**config.mk**
```make
export PLATFORM = asap7
export DESIGN_NAME = core_alu_rmw_seq_flat
export DESIGN_NICKNAME = d
export VERILOG_FILES = /design/src/rtl/core_alu_rmw_seq_if.sv /design/src/rtl/core_alu_rmw_seq.sv /design/src/flat_wrapper.sv
export SDC_FILE = /design/constraint.sdc
export NUM_CORES = 1
export LEC_CHECK = 0
export ABC_AREA = 1
export BUFFER_PORTS_ARGS = -buffer_cell BUFx2_ASAP7_75t_R
export CAP_MARGIN = 20
export CORE_ASPECT_RATIO = 0.75
export CORE_UTILIZATION = 41
export CORNER = TC
export DETAILED_ROUTE_END_ITERATION = 6
export GPL_TIMING_DRIVEN = 0
export PLACE_DENSITY = 0.74
export SYNTH_ARGS = -nofsm -noshare
export SYNTH_HDL_FRONTEND = slang
export SYNTH_SLANG_ARGS = --single-unit
```
**constraint.sdc**
```tcl
# times in ps, capacitances in fF
create_clock -name clock -period 485 [get_ports clock]
set_clock_uncertainty 10 [all_clocks]
set_input_delay 24.25 -clock clock [delete_from_list [all_inputs] [get_ports clock]]
set_output_delay 24.25 -clock clock [all_outputs]
set_load 2 [all_outputs]
```
**src/rtl/core_alu_rmw_seq_if.sv**
```systemverilog
// Request, bus, ALU and completion signals of the RMW sequencer.
// master = sequencer side, slave = decoder/bus/ALU environment side.
interface core_alu_rmw_seq_if #(
  parameter int DATA_W    = 8,
  parameter int ADDR_W    = 16,
  parameter int ALU_CTL_W = 17
);
  logic                 req_valid;
  logic                 req_ready;
  logic [2:0]           req_op;
  logic [ADDR_W-1:0]    req_addr;
  logic                 req_carry;

  logic [ADDR_W-1:0]    bus_addr;
  logic                 bus_rd;
  logic                 bus_wr;
  logic [DATA_W-1:0]    bus_wdata;
  logic [DATA_W-1:0]    bus_rdata;
  logic                 bus_rdy;

  logic [ALU_CTL_W-1:0] alu_ctl;
  logic [DATA_W-1:0]    alu_lhs;
  logic [DATA_W-1:0]    alu_rhs;
  logic                 alu_carry;
  logic [DATA_W-1:0]    alu_result;
  logic                 alu_carry_out;
  logic                 alu_zero;
  logic                 alu_sign;

  logic                 done_valid;
  logic [DATA_W-1:0]    done_result;
  logic [2:0]           done_flags;
  logic                 done_err;

  modport master (
    input  req_valid, req_op, req_addr, req_carry,
    input  bus_rdata, bus_rdy,
    input  alu_result, alu_carry_out, alu_zero, alu_sign,
    output req_ready,
    output bus_addr, bus_rd, bus_wr, bus_wdata,
    output alu_ctl, alu_lhs, alu_rhs, alu_carry,
    output done_valid, done_result, done_flags, done_err
  );

  modport slave (
    output req_valid, req_op, req_addr, req_carry,
    output bus_rdata, bus_rdy,
    output alu_result, alu_carry_out, alu_zero, alu_sign,
    input  req_ready,
    input  bus_addr, bus_rd, bus_wr, bus_wdata,
    input  alu_ctl, alu_lhs, alu_rhs, alu_carry,
    input  done_valid, done_result, done_flags, done_err
  );
endinterface

```
**src/rtl/core_alu_rmw_seq.sv**
```systemverilog
// 6502-style read-modify-write sequencer: read, dummy write of original, write of ALU result.
// All outputs are registered from the next state; the ALU wait overlaps the dummy write.
module core_alu_rmw_seq #(
  parameter int DATA_W    = 8,
  parameter int ADDR_W    = 16,
  parameter int ALU_CTL_W = 17,
  parameter int ALU_LAT   = 1
) (
  input  logic              clock,
  input  logic              reset,
  core_alu_rmw_seq_if.master bus_if
);

  typedef enum logic [2:0] {
    S_IDLE,
    S_READ,
    S_DUMMY,
    S_WAIT_ALU,
    S_WRITE,
    S_DONE
  } state_t;

  state_t               r_state;
  state_t               w_state_nxt;

  logic [2:0]           r_op;
  logic                 r_carry;
  logic [DATA_W-1:0]    r_res;
  logic [2:0]           r_flags;
  logic                 r_res_valid;
  logic                 r_alu_busy;
  logic [2:0]           r_lat_cnt;

  logic                 r_req_ready;
  logic [ADDR_W-1:0]    r_bus_addr;
  logic                 r_bus_rd;
  logic                 r_bus_wr;
  logic [DATA_W-1:0]    r_bus_wdata;
  logic [ALU_CTL_W-1:0] r_alu_ctl;
  logic [DATA_W-1:0]    r_alu_opnd;
  logic                 r_alu_carry;
  logic                 r_done_valid;
  logic [DATA_W-1:0]    r_done_result;
  logic [2:0]           r_done_flags;
  logic                 r_done_err;

  logic                 w_accept;
  logic                 w_legal;
  logic                 w_alu_fire;
  logic                 w_res_ready;
  logic                 w_incdec;
  logic [ALU_CTL_W-1:0] w_ctl;

  assign w_accept    = (r_state == S_IDLE) && r_req_ready && bus_if.req_valid;
  assign w_legal     = (bus_if.req_op <= 3'd5);
  assign w_alu_fire  = r_alu_busy && (r_lat_cnt == 3'(ALU_LAT));
  assign w_res_ready = r_res_valid || w_alu_fire;
  assign w_incdec    = (r_op == 3'd4) || (r_op == 3'd5);

  always_comb begin
    w_ctl = '0;
    case (r_op)
      3'd0:    w_ctl = ALU_CTL_W'(17'h00646);
      3'd1:    w_ctl = ALU_CTL_W'(17'h00A46);
      3'd2:    w_ctl = ALU_CTL_W'(17'h00606);
      3'd3:    w_ctl = ALU_CTL_W'(17'h00A06);
      3'd4:    w_ctl = ALU_CTL_W'(17'h0016E);
      3'd5:    w_ctl = ALU_CTL_W'(17'h00176);
      default: w_ctl = '0;
    endcase
  end

  always_comb begin
    w_state_nxt = r_state;
    case (r_state)
      S_IDLE:     if (w_accept) w_state_nxt = w_legal ? S_READ : S_DONE;
      S_READ:     if (bus_if.bus_rdy) w_state_nxt = S_DUMMY;
      S_DUMMY:    if (bus_if.bus_rdy) w_state_nxt = w_res_ready ? S_WRITE : S_WAIT_ALU;
      S_WAIT_ALU: if (w_res_ready) w_state_nxt = S_WRITE;
      S_WRITE:    if (bus_if.bus_rdy) w_state_nxt = S_DONE;
      S_DONE:     w_state_nxt = S_IDLE;
      default:    w_state_nxt = S_IDLE;
    endcase
  end

  always_ff @(posedge clock) begin
    if (reset) begin
      r_state       <= S_IDLE;
      r_op          <= '0;
      r_carry       <= 1'b0;
      r_res         <= '0;
      r_flags       <= '0;
      r_res_valid   <= 1'b0;
      r_alu_busy    <= 1'b0;
      r_lat_cnt     <= '0;
      r_req_ready   <= 1'b0;
      r_bus_addr    <= '0;
      r_bus_rd      <= 1'b0;
      r_bus_wr      <= 1'b0;
      r_bus_wdata   <= '0;
      r_alu_ctl     <= '0;
      r_alu_opnd    <= '0;
      r_alu_carry   <= 1'b0;
      r_done_valid  <= 1'b0;
      r_done_result <= '0;
      r_done_flags  <= '0;
      r_done_err    <= 1'b0;
    end else begin
      r_state      <= w_state_nxt;
      r_req_ready  <= (w_state_nxt == S_IDLE);
      r_bus_rd     <= (w_state_nxt == S_READ);
      r_bus_wr     <= (w_state_nxt == S_DUMMY) || (w_state_nxt == S_WRITE);
      r_done_valid <= (w_state_nxt == S_DONE);

      if (w_accept) begin
        r_op    <= bus_if.req_op;
        r_carry <= bus_if.req_carry;
        if (w_legal) begin
          r_bus_addr <= bus_if.req_addr;
        end else begin
          r_done_err    <= 1'b1;
          r_done_result <= '0;
          r_done_flags  <= '0;
        end
      end

      // The ALU is launched on the read-completion edge so its latency overlaps the dummy write.
      if (r_state == S_READ && bus_if.bus_rdy) begin
        r_bus_wdata <= bus_if.bus_rdata;
        r_alu_opnd  <= bus_if.bus_rdata;
        r_alu_ctl   <= w_ctl;
        r_alu_carry <= r_carry;
        r_alu_busy  <= 1'b1;
        r_lat_cnt   <= 3'd1;
        r_res_valid <= 1'b0;
      end

      if (w_alu_fire) begin
        r_alu_ctl   <= '0;
        r_alu_busy  <= 1'b0;
        r_res_valid <= 1'b1;
        r_res       <= bus_if.alu_result;
        r_flags     <= {bus_if.alu_sign, bus_if.alu_zero,
                        w_incdec ? r_carry : bus_if.alu_carry_out};
      end else if (r_alu_busy) begin
        r_lat_cnt <= r_lat_cnt + 3'd1;
      end

      if (w_state_nxt == S_WRITE && r_state != S_WRITE)
        r_bus_wdata <= w_alu_fire ? bus_if.alu_result : r_res;

      if (r_state == S_WRITE && bus_if.bus_rdy) begin
        r_done_err    <= 1'b0;
        r_done_result <= r_res;
        r_done_flags  <= r_flags;
      end
    end
  end

  assign bus_if.req_ready   = r_req_ready;
  assign bus_if.bus_addr    = r_bus_addr;
  assign bus_if.bus_rd      = r_bus_rd;
  assign bus_if.bus_wr      = r_bus_wr;
  assign bus_if.bus_wdata   = r_bus_wdata;
  assign bus_if.alu_ctl     = r_alu_ctl;
  assign bus_if.alu_lhs     = r_alu_opnd;
  assign bus_if.alu_rhs     = r_alu_opnd;
  assign bus_if.alu_carry   = r_alu_carry;
  assign bus_if.done_valid  = r_done_valid;
  assign bus_if.done_result = r_done_result;
  assign bus_if.done_flags  = r_done_flags;
  assign bus_if.done_err    = r_done_err;

endmodule

```
**src/flat_wrapper.sv**
```systemverilog
// flat-port wrapper written by rule: the top's interface ports become plain ports
module core_alu_rmw_seq_flat 
#(
  parameter int DATA_W    = 8,
  parameter int ADDR_W    = 16,
  parameter int ALU_CTL_W = 17,
  parameter int ALU_LAT   = 1
)
  (clock, reset, bus_if_req_valid, bus_if_req_op, bus_if_req_addr, bus_if_req_carry, bus_if_bus_rdata, bus_if_bus_rdy, bus_if_alu_result, bus_if_alu_carry_out, bus_if_alu_zero, bus_if_alu_sign, bus_if_req_ready, bus_if_bus_addr, bus_if_bus_rd, bus_if_bus_wr, bus_if_bus_wdata, bus_if_alu_ctl, bus_if_alu_lhs, bus_if_alu_rhs, bus_if_alu_carry, bus_if_done_valid, bus_if_done_result, bus_if_done_flags, bus_if_done_err);
  core_alu_rmw_seq_if #(.DATA_W(DATA_W), .ADDR_W(ADDR_W), .ALU_CTL_W(ALU_CTL_W)) bus_if_i ();
  input  logic clock;
  input  logic reset;
  input wire logic [$bits(bus_if_i.req_valid)-1:0] bus_if_req_valid;
  input wire logic [$bits(bus_if_i.req_op)-1:0] bus_if_req_op;
  input wire logic [$bits(bus_if_i.req_addr)-1:0] bus_if_req_addr;
  input wire logic [$bits(bus_if_i.req_carry)-1:0] bus_if_req_carry;
  input wire logic [$bits(bus_if_i.bus_rdata)-1:0] bus_if_bus_rdata;
  input wire logic [$bits(bus_if_i.bus_rdy)-1:0] bus_if_bus_rdy;
  input wire logic [$bits(bus_if_i.alu_result)-1:0] bus_if_alu_result;
  input wire logic [$bits(bus_if_i.alu_carry_out)-1:0] bus_if_alu_carry_out;
  input wire logic [$bits(bus_if_i.alu_zero)-1:0] bus_if_alu_zero;
  input wire logic [$bits(bus_if_i.alu_sign)-1:0] bus_if_alu_sign;
  output wire logic [$bits(bus_if_i.req_ready)-1:0] bus_if_req_ready;
  output wire logic [$bits(bus_if_i.bus_addr)-1:0] bus_if_bus_addr;
  output wire logic [$bits(bus_if_i.bus_rd)-1:0] bus_if_bus_rd;
  output wire logic [$bits(bus_if_i.bus_wr)-1:0] bus_if_bus_wr;
  output wire logic [$bits(bus_if_i.bus_wdata)-1:0] bus_if_bus_wdata;
  output wire logic [$bits(bus_if_i.alu_ctl)-1:0] bus_if_alu_ctl;
  output wire logic [$bits(bus_if_i.alu_lhs)-1:0] bus_if_alu_lhs;
  output wire logic [$bits(bus_if_i.alu_rhs)-1:0] bus_if_alu_rhs;
  output wire logic [$bits(bus_if_i.alu_carry)-1:0] bus_if_alu_carry;
  output wire logic [$bits(bus_if_i.done_valid)-1:0] bus_if_done_valid;
  output wire logic [$bits(bus_if_i.done_result)-1:0] bus_if_done_result;
  output wire logic [$bits(bus_if_i.done_flags)-1:0] bus_if_done_flags;
  output wire logic [$bits(bus_if_i.done_err)-1:0] bus_if_done_err;
  assign bus_if_i.req_valid = bus_if_req_valid;
  assign bus_if_i.req_op = bus_if_req_op;
  assign bus_if_i.req_addr = bus_if_req_addr;
  assign bus_if_i.req_carry = bus_if_req_carry;
  assign bus_if_i.bus_rdata = bus_if_bus_rdata;
  assign bus_if_i.bus_rdy = bus_if_bus_rdy;
  assign bus_if_i.alu_result = bus_if_alu_result;
  assign bus_if_i.alu_carry_out = bus_if_alu_carry_out;
  assign bus_if_i.alu_zero = bus_if_alu_zero;
  assign bus_if_i.alu_sign = bus_if_alu_sign;
  assign bus_if_req_ready = bus_if_i.req_ready;
  assign bus_if_bus_addr = bus_if_i.bus_addr;
  assign bus_if_bus_rd = bus_if_i.bus_rd;
  assign bus_if_bus_wr = bus_if_i.bus_wr;
  assign bus_if_bus_wdata = bus_if_i.bus_wdata;
  assign bus_if_alu_ctl = bus_if_i.alu_ctl;
  assign bus_if_alu_lhs = bus_if_i.alu_lhs;
  assign bus_if_alu_rhs = bus_if_i.alu_rhs;
  assign bus_if_alu_carry = bus_if_i.alu_carry;
  assign bus_if_done_valid = bus_if_i.done_valid;
  assign bus_if_done_result = bus_if_i.done_result;
  assign bus_if_done_flags = bus_if_i.done_flags;
  assign bus_if_done_err = bus_if_i.done_err;
  core_alu_rmw_seq #(.DATA_W(DATA_W), .ADDR_W(ADDR_W), .ALU_CTL_W(ALU_CTL_W), .ALU_LAT(ALU_LAT)) u_core (.clock(clock), .reset(reset), .bus_if(bus_if_i));
endmodule
```
==> out/metrics.yaml, run 1 <==
status:
  status: "finished clean"
place:
  place_area_um2: 69.88
  gp_routability_congestion: 0.5515
  placedCellCount: 673
  port_buffers: 107
  dp_hpwl_um: 945.4
clock_tree:
  cts_buffer_depth: 2
  cts_buffers: 9
  clock_sinks: 80
  root_buffer: "BUFx4"
  cts_tree: "built"
  clkLatencyLatePin_ps: 65
  ctsHoldBuffers: 70
  cts-resized-gates: 0
  clk_pin_slew_ps: 26
  cts_max_level: 3
  post-cts-setup-buffers: 0
route:
  drc: 0
  wl_m2_um: 487
  highest_layer: "M5"
  wirelength_um: 1255
  wl_m3_um: 598
  avgViaCountPerCell: 5.794
  drt_iter0_drc: 65
  ant_nets: 0
  m4_length_um: 110
  num_vias: 4409
  wl_per_cell_um: 1.649
  drt_pass1_iterations: 3
finish:
  multi_input_area_um2: 28.11
  register_area_um2: 23.33
  final_cell_area_um2: 77.04
  n_fill_cell: 745
  fin_nets: 723
  area.growth.synth_to_final_pct: 29.26
  drive_gt1_frac: 0.4365
  diodes: 0
  fin_cells: 761
worst_hold_path:
  worstHoldStart: "bus_if_alu_carry_out"
  hold_class: "input pin to flop"
synthesis:
  synth_cell_types: 25
  yosysTopAreaCell: "DFFHQNx1"
  synth_cells: 484
  yosysWarningCount: 1
  ys_ff_latch: 80
  netlist.area_leader.share: 0.3914
  syn_avg_cell_area_um2: 0.1231
  seq_area_frac_synth: 0.3914
  syn-cell-area_um2: 59.60
  synth_area_leaders: "DFFHQNx1, NAND2x1, AOI21x1"
floorplan:
  die-area_um2: 198.1
  coreArea_um2: 142.4
  die_w_um: 15.92
  initial_utilization: 0.4186
  die_h_um: 12.44
  rows: 38
  num_io_pins: 117
power:
  p_total_w: 0.0004655
  peakVddDrop_v: 0.002012
  p_leak_nw: 75.78
  power.density_nw_per_um2: 6042
worst_setup_path:
  cp-end-kind: "flop"
  critPathLaunchType: "flop"
  path_class: "flop to flop"
  r2r_start: "u_core.r_lat_cnt[2]"
  path_max_fanout: 10
  required_ps: 526
  cp.arrival_ps: 329
  worstSetupStartpoint: "u_core.r_lat_cnt[2]"
sta:
  setup_violations: 0
  finalMaxSlewViolations: 0
  finalCriticalPeriod_ps: 288.1
  tns_ps: 0
  rsz0062_at_grt: "false"
  max_clock_freq_mhz: 3471
  finalHoldViolCount: 0
  fin_crit_sh: 0.5940
  tightest_slew_ps: 78.84
  whs_ps: 4.139
  slew_headroom: 0.7536
global_routing:
  grtUsageTotal: 0.08087
  grt_max_degree: 14
  gr-total-overflow: 0
  grt_pass1_vias: 4501
  grt_pass1_wl_um: 2026
run:
  maxCapViolations: 0
power by group:
group / internal, W / total [W] / switching [W]
combinational: 0.0000488 / 0.000109 / 0.0000600
sequential: 0.000214 / 0.000220 / 0.00000586
clock: 0.0000663 / 0.000136 / 0.0000702
worst max-delay path, cell delays in order, from the launching register on:
cell and delay [ps]:
DFFHQNx1 75, AND2x4 32, BUFx12f 20, AOI21x1 24
NOR2x2 37, NOR2x2 38, NAND2x1 18, AOI21x1 14
path summary, 6_finish.rpt:
kind / depth (start not counted) / slack (ps) / endpoint
worst max-delay path: 7 / 197 / u_core.bus_if.bus_wdata[3]
worst min-delay path: 5 / 4 / u_core.r_flags[0]
worst max register to register: 7 / 197 / u_core.bus_if.bus_wdata[3]
worst min register to register: 2 / 54 / u_core.bus_if.done_flags[0]
routing by layer:
| metal | vias up | GRT usage |
|---|---|---|
| M4 | 85 | 0.03587 |
| M1 | 1846 | - |
| M7 | - | 0 |
| M6 | 0 | 0 |
| M5 | 0 | 0.02574 |
| M2 | 2264 | 0.1726 |
| M3 | 214 | 0.1615 |
synth_stat cells:
cell type  count
AND2x4         2
AND3x1         1
NAND2x1       72
OAI21x1       15
DFFHQNx1      80
BUFx6f         4
NOR2x2         7
NAND2x2        6
OA21x2        31
BUFx3          5
AO21x1         3
NOR3x1         4
XOR2x2         1
BUFx5          1
INVx1        101
NOR2x1        22
BUFx2         28
TIELOx1        1
OA211x2        6
NAND3x1       18
OR3x1         11
AND2x2        11
AOI21x1       51
AOI211x1       1
BUFx12f        2
flip-flops by register name, summed over array words and instances, names as in the netlist, 3 cells and up:
signal	cells
u_core.bus_if.bus_addr	16
u_core.r_state	3
u_core.r_lat_cnt	3
u_core.bus_if.alu_ctl	8
u_core.r_res	8
u_core.bus_if.done_result	8
u_core.bus_if.bus_wdata	8
u_core.r_flags	3
u_core.bus_if.done_flags	3
u_core.bus_if.alu_lhs	8
u_core.r_op	3
placed cells by master (no fill, tap or decap), drive strengths merged:
cell and instances:
AND2 13, AND3 1, AO21 3, AOI21 51
AOI211 1, BUF 232, DFFHQN 80, INV 104
NAND2 78, NAND3 18, NOR2 29, NOR3 4
OA21 31, OA211 6, OAI21 15, OR3 11
TIELO 7, XOR2 1
cell type report:
cell class,instances,share of cell area
tie,7,0.003974
timing repair buffer,179,0.1694
inverter,101,0.05734
clock buffer,13,0.02157
multi-input combinational,262,0.3649
tap,76,0.02877
clock inverter,3,0.003217
sequential,80,0.3028
buffer,40,0.04807
cell families (layout without fill, tap and decap cells):
logic type | after synthesis | count (layout) | synth area share
other cells | 1 | 7 | 0.0007339
xor+xnor | 1 | 1 | 0.002691
compound gates | 107 | 107 | 0.2013
flops | 80 | 80 | 0.3914
simple gates | 154 | 154 | 0.2676
buf+inv | 141 | 336 | 0.1363
per-stage QoR:
stage | worst slack (ps) | utilization
2_1_floorplan | 220.4 | -
6_report | 196.9 | 0.5411
5_1_grt | 186.1 | 0.5411
4_1_cts | 198.3 | 0.5400
3_3_place_gp | 203.4 | 0.4908
3_5_place_dp | 201.3 | 0.4908
No activity file was read; power rests on OpenSTA's default activity.
==> run 2, diff against run 1 <==
- clock period: 485 -> 290 ps (I/O delays scaled with it)
==> out/metrics.yaml, run 2 (synthesis gave the netlist of run 1 again) <==
sta:
  finalCriticalPeriod_ps: 280.9
  finalHoldViolCount: 0
  slew_headroom: 0.7543
  setup_violations: 0
  fin_crit_sh: 0.9685
  tightest_slew_ps: 78.63
  rsz0062_at_grt: "false"
  max_clock_freq_mhz: 3560
  finalMaxSlewViolations: 0
  tns_ps: 0
worst_setup_path:
  cp.arrival_ps: 323
  r2r_slack_ps: 9
  path_class: "flop to flop"
  path_max_fanout: 10
  cp-end-kind: "flop"
  worstSetupStartpoint: "u_core.r_state[1]"
  cp-endpoint: "u_core.bus_if.bus_addr[11]"
  required_ps: 332
  critPathLaunchType: "flop"
  r2r_start: "u_core.r_state[1]"
  reg2regPathDepth: 7
  r2r-end: "u_core.bus_if.bus_addr[11]"
finish:
  diodes: 0
  area.growth.synth_to_final_pct: 31.95
  layout_commonest_cell: "BUFx2"
  layout.cells.most_common_list: "BUFx2, INVx1, DFFHQNx1"
  largest_register_ffs: 16
  fin_nets: 743
  drive_gt1_frac: 0.4553
clock_tree:
  clock_sinks: 80
  clk_pin_slew_ps: 25
  cts_tree: "built"
  cts_max_level: 3
  cts_buffer_depth: 2
  clkLatencyLatePin_ps: 65
  cts_buffers: 9
  root_buffer: "BUFx4"
floorplan:
  initial_utilization: 0.4186
  coreArea_um2: 142.4
  die-area_um2: 198.1
  num_io_pins: 117
  die_w_um: 15.92
  die_h_um: 12.44
  rows: 38
power:
  peakVddDrop_v: 0.003372
  power.density_nw_per_um2: 9943
  power_frac_seq: 0.471
  power.switching_w: 0.0002284
  clock_power_share: 0.291
  combPwrFrac: 0.238
  p_leak_nw: 78.15
  p_int_w: 0.0005535
  p_total_w: 0.0007820
  p_sw_frac: 0.2921
route:
  avgViaCountPerCell: 5.749
  drc: 0
  wirelength_um: 1272
  drt_iter0_drc: 73
  ant_nets: 0
  wl_per_cell_um: 1.629
  num_vias: 4490
  drt_pass1_iterations: 4
worst_hold_path:
  holdPathStages: 4
  hold_class: "input pin to flop"
place:
  dp_hpwl_um: 945.4
  gp_routability_congestion: 0.5515
  port_buffers: 107
global_routing:
  grtUsageTotal: 0.08188
  grt_pass1_vias: 4577
  grt_max_degree: 14
  grt_pass1_wl_um: 2054
  gr-total-overflow: 0
status:
  status: "finished clean"
run:
  maxCapViolations: 0
==> run 2: layout make-up <==
type	count	area (um^2)
Tie cell	7	0.3062
Tap cell	76	2.216
Fill cell	733	63.74
Sequential cell	80	23.36
Clock buffer	13	1.662
Clock inverter	3	0.2479
Inverter	101	4.418
Buffer	40	3.703
Timing Repair Buffer	199	14.62
Multi-Input combinational cell	262	28.11
==> run 2: critical path: stages (launching register included) <==
cell,delay [ps]
DFFHQNx2,79
NAND2x2,32
NOR2x2,17
NAND2x2,31
NOR2x2,28
BUFx6f,30
AOI21x1,15
OA21x2,23
==> run 2: timing repair <==
action	CTS	global route
endpoints found under the hold margin	56	3
hold buffers	85	3
endpoints found under the setup margin	0	24
setup buffers	0	4
resized for setup	0	2
==> run 2: how the worst min path moves through the flow <==
stage               slack (ps)                        to           startpoint
floorplan                   15            u_core.r_carry     bus_if_req_carry
global placement            32            u_core.r_carry     bus_if_req_carry
finish                       3            u_core.r_op[2]     bus_if_req_op[2]
detailed placement          32            u_core.r_op[0]     bus_if_req_op[0]
CTS                        0.6         u_core.r_flags[1]      bus_if_alu_zero
global route               0.2  u_core.bus_if.alu_lhs[1]  bus_if_bus_rdata[1]
==> run 2: per-stage QoR <==
step / setup slack, ps / util / area [um^2] / hold WS (ps) / cells
after detailed placement: 6.290 / 0.4908 / 69.88 / 32.04 / 673
after floorplan: 25.40 / - / 59.87 / 15.34 / 490
after global routing: 2.385 / 0.5523 / 78.64 / 0.1793 / 781
after CTS: 3.329 / 0.5477 / 77.99 / 0.5769 / 774
after global placement: 8.378 / 0.4908 / 69.88 / 31.92 / 673
final: 9.139 / 0.5523 / 78.64 / 2.965 / 781
==> run 2: power by group through the flow <==
stage,registers (W),clock network [W],logic (W)
6_report,0.000368,0.000228,0.000186
5_1_grt,0.000369,0.000241,0.000195
4_1_cts,0.000368,0.000231,0.000185
3_5_place_dp,0.000382,0,0.000165
3_3_place_gp,0.000382,0,0.000163
2_1_floorplan,0.000381,0,0.000125
==> run 2: metal layers <==
metal / up-vias / wire length, um / global-route usage
M3: 217 / 610 / 0.1645
M1: 1886 / - / -
M2: 2304 / 487 / 0.1741
M6: 0 / 0 / 0
M5: 0 / 61 / 0.02617
M7: - / 0 / 0
M4: 83 / 112 / 0.03566
==> run 3, diff against run 2 <==
- CORE_UTILIZATION: 41 -> 50
- PLACE_DENSITY: 0.74 -> 0.85
- REMOVE_ABC_BUFFERS: unset -> 1
==> out/metrics.yaml, run 3 (synthesis gave the netlist of run 1 again) <==
sta:
  tightest_slew_ps: 112.1
  finalHoldViolCount: 0
  finalMaxSlewViolations: 0
  setup_violations: 0
  max_clock_freq_mhz: 3628
  finalCriticalPeriod_ps: 275.6
  rsz0062_at_grt: "false"
  slew_headroom: 0.6496
  setup_ws_ps: 14.38
  fin_crit_sh: 0.9504
  whs_ps: 2.265
power:
  p_sw_frac: 0.2895
  p_total_w: 0.0007837
  peakVddDrop_v: 0.002982
  power.density_nw_per_um2: 10290
  p_leak_nw: 73.60
  p_int_w: 0.0005568
  power.switching_w: 0.0002269
  power_frac_seq: 0.472
  clock_power_share: 0.294
  combPwrFrac: 0.234
route:
  drc: 0
  drt_iter0_drc: 44
  avgViaCountPerCell: 6.047
  wirelength_um: 1204
  wl_per_cell_um: 1.627
  drt_pass1_iterations: 4
  ant_nets: 0
  num_vias: 4475
place:
  dp_hpwl_um: 809.3
  gp_routability_congestion: 0.5416
  port_buffers: 109
  dp_slack_ps: -93.85
global_routing:
  grtUsageTotal: 0.09113
  grt_pass1_wl_um: 1985
  gr-total-overflow: 0
  grt_max_degree: 35
  grt_pass1_vias: 4338
run:
  maxCapViolations: 0
worst_setup_path:
  r2r_slack_ps: 14
  path_max_fanout: 10
  path_class: "flop to flop"
  cp.arrival_ps: 316
  cp-end-kind: "flop"
  cp_num_buf_inv: 0
  critPathLaunchType: "flop"
  crit_path_max_incr_delay_ps: 75
  crit_path_top_delay_cell: "DFFHQNx1"
  path_cells: "AND2x4 -> AOI21x1 -> NOR2x2 -> NOR2x2 -> NAND2x1 -> AOI21x1"
  crit_family: "simple AND/OR/NAND/NOR gates"
  required_ps: 330
clock_tree:
  cts_buffers: 9
  cts_max_level: 3
  root_buffer: "BUFx4"
  cts_buffer_depth: 2
  clk_pin_slew_ps: 24
  clkLatencyLatePin_ps: 64
  clock_sinks: 80
  cts_tree: "built"
floorplan:
  rows: 34
  initial_utilization: 0.5183
  coreArea_um2: 115.0
  die_h_um: 11.46
  die_w_um: 14.61
  die-area_um2: 167.3
  num_io_pins: 117
worst_hold_path:
  hold_class: "input pin to flop"
finish:
  layout.cells.most_common_list: "BUFx2, INVx1, DFFHQNx1"
  multi_input_area_um2: 28.55
  fin_nets: 711
  largest_register_ffs: 16
  layout_commonest_cell: "BUFx2"
  drive_gt1_frac: 0.4315
  diodes: 0
  area.growth.synth_to_final_pct: 27.74
  n_fill_cell: 568
  register_area_um2: 23.37
  final_core_util: 0.6620
status:
  status: "finished clean"
[run 3: changes by cell type in the layout (fill, tap and decap cells not counted), sizes merged]
cell   previous run  this run
BUF             252       216
NOR2             29        30
NAND2            78        80
[run 3: per-stage QoR]
stage / TNS [ps] / cells / area (um^2)
after floorplan: -1115 / 450 / 56.16
after global placement: -3446 / 627 / 66.09
after detailed placement: -2618 / 628 / 66.54
after CTS: 0 / 733 / 75.50
after global routing: 0 / 740 / 76.14
final: 0 / 740 / 76.14
[run 3: cell type report]
type,count,area share
Multi-Input combinational cell,265,0.3750
Clock inverter,3,0.003255
Clock buffer,12,0.02202
Tap cell,68,0.02604
Inverter,101,0.05841
Sequential cell,80,0.3070
Timing Repair Buffer,204,0.2043
Tie cell,7,0.004021
[run 3: metal layers]
| metal | wire [um] | vias up | global-route usage |
|---|---|---|---|
| M6 | 0 | 0 | 0 |
| M3 | 561 | 272 | 0.1751 |
| M1 | - | 1824 | - |
| M2 | 460 | 2299 | 0.1985 |
| M4 | 122 | 80 | 0.04194 |
| M7 | 0 | - | 0 |
| M5 | 60 | 0 | 0.03136 |
[run 3: final timing paths]
check / depth (start not counted) / startpoint / endpoint
max: 6 / u_core.r_lat_cnt[2] / u_core.bus_if.bus_wdata[5]
min: 6 / bus_if_alu_result[4] / u_core.r_res[4]
min reg2reg: 2 / u_core.r_flags[0] / u_core.bus_if.done_flags[0]
max reg2reg: 6 / u_core.r_lat_cnt[2] / u_core.bus_if.bus_wdata[5]
[run 3: timing repair]
action,in CTS,in global routing
hold buffers,81,0
setup endpoints to repair,63,40
setup buffers,6,7
gates resized for setup,6,2
hold endpoints to repair,47,0
cloned,3,0
pin swaps,3,2
[run 3: power by group through the flow]
stage / registers (W) / logic [W] / clock network [W]
floorplan: 0.000383 / 0.000103 / 0
global placement: 0.000384 / 0.000148 / 0
detailed placement: 0.000384 / 0.000150 / 0
CTS: 0.000370 / 0.000176 / 0.000233
global route: 0.000371 / 0.000192 / 0.000243
finish: 0.000370 / 0.000183 / 0.000231
[run 3: worst reg2reg max path, delay by kind of cell (launching register included)]
kind | cells | stage delay (ps)
flip-flops | 1 | 75
AO/OA/AOI/OAI | 2 | 44
AND/OR/NAND/NOR | 4 | 134
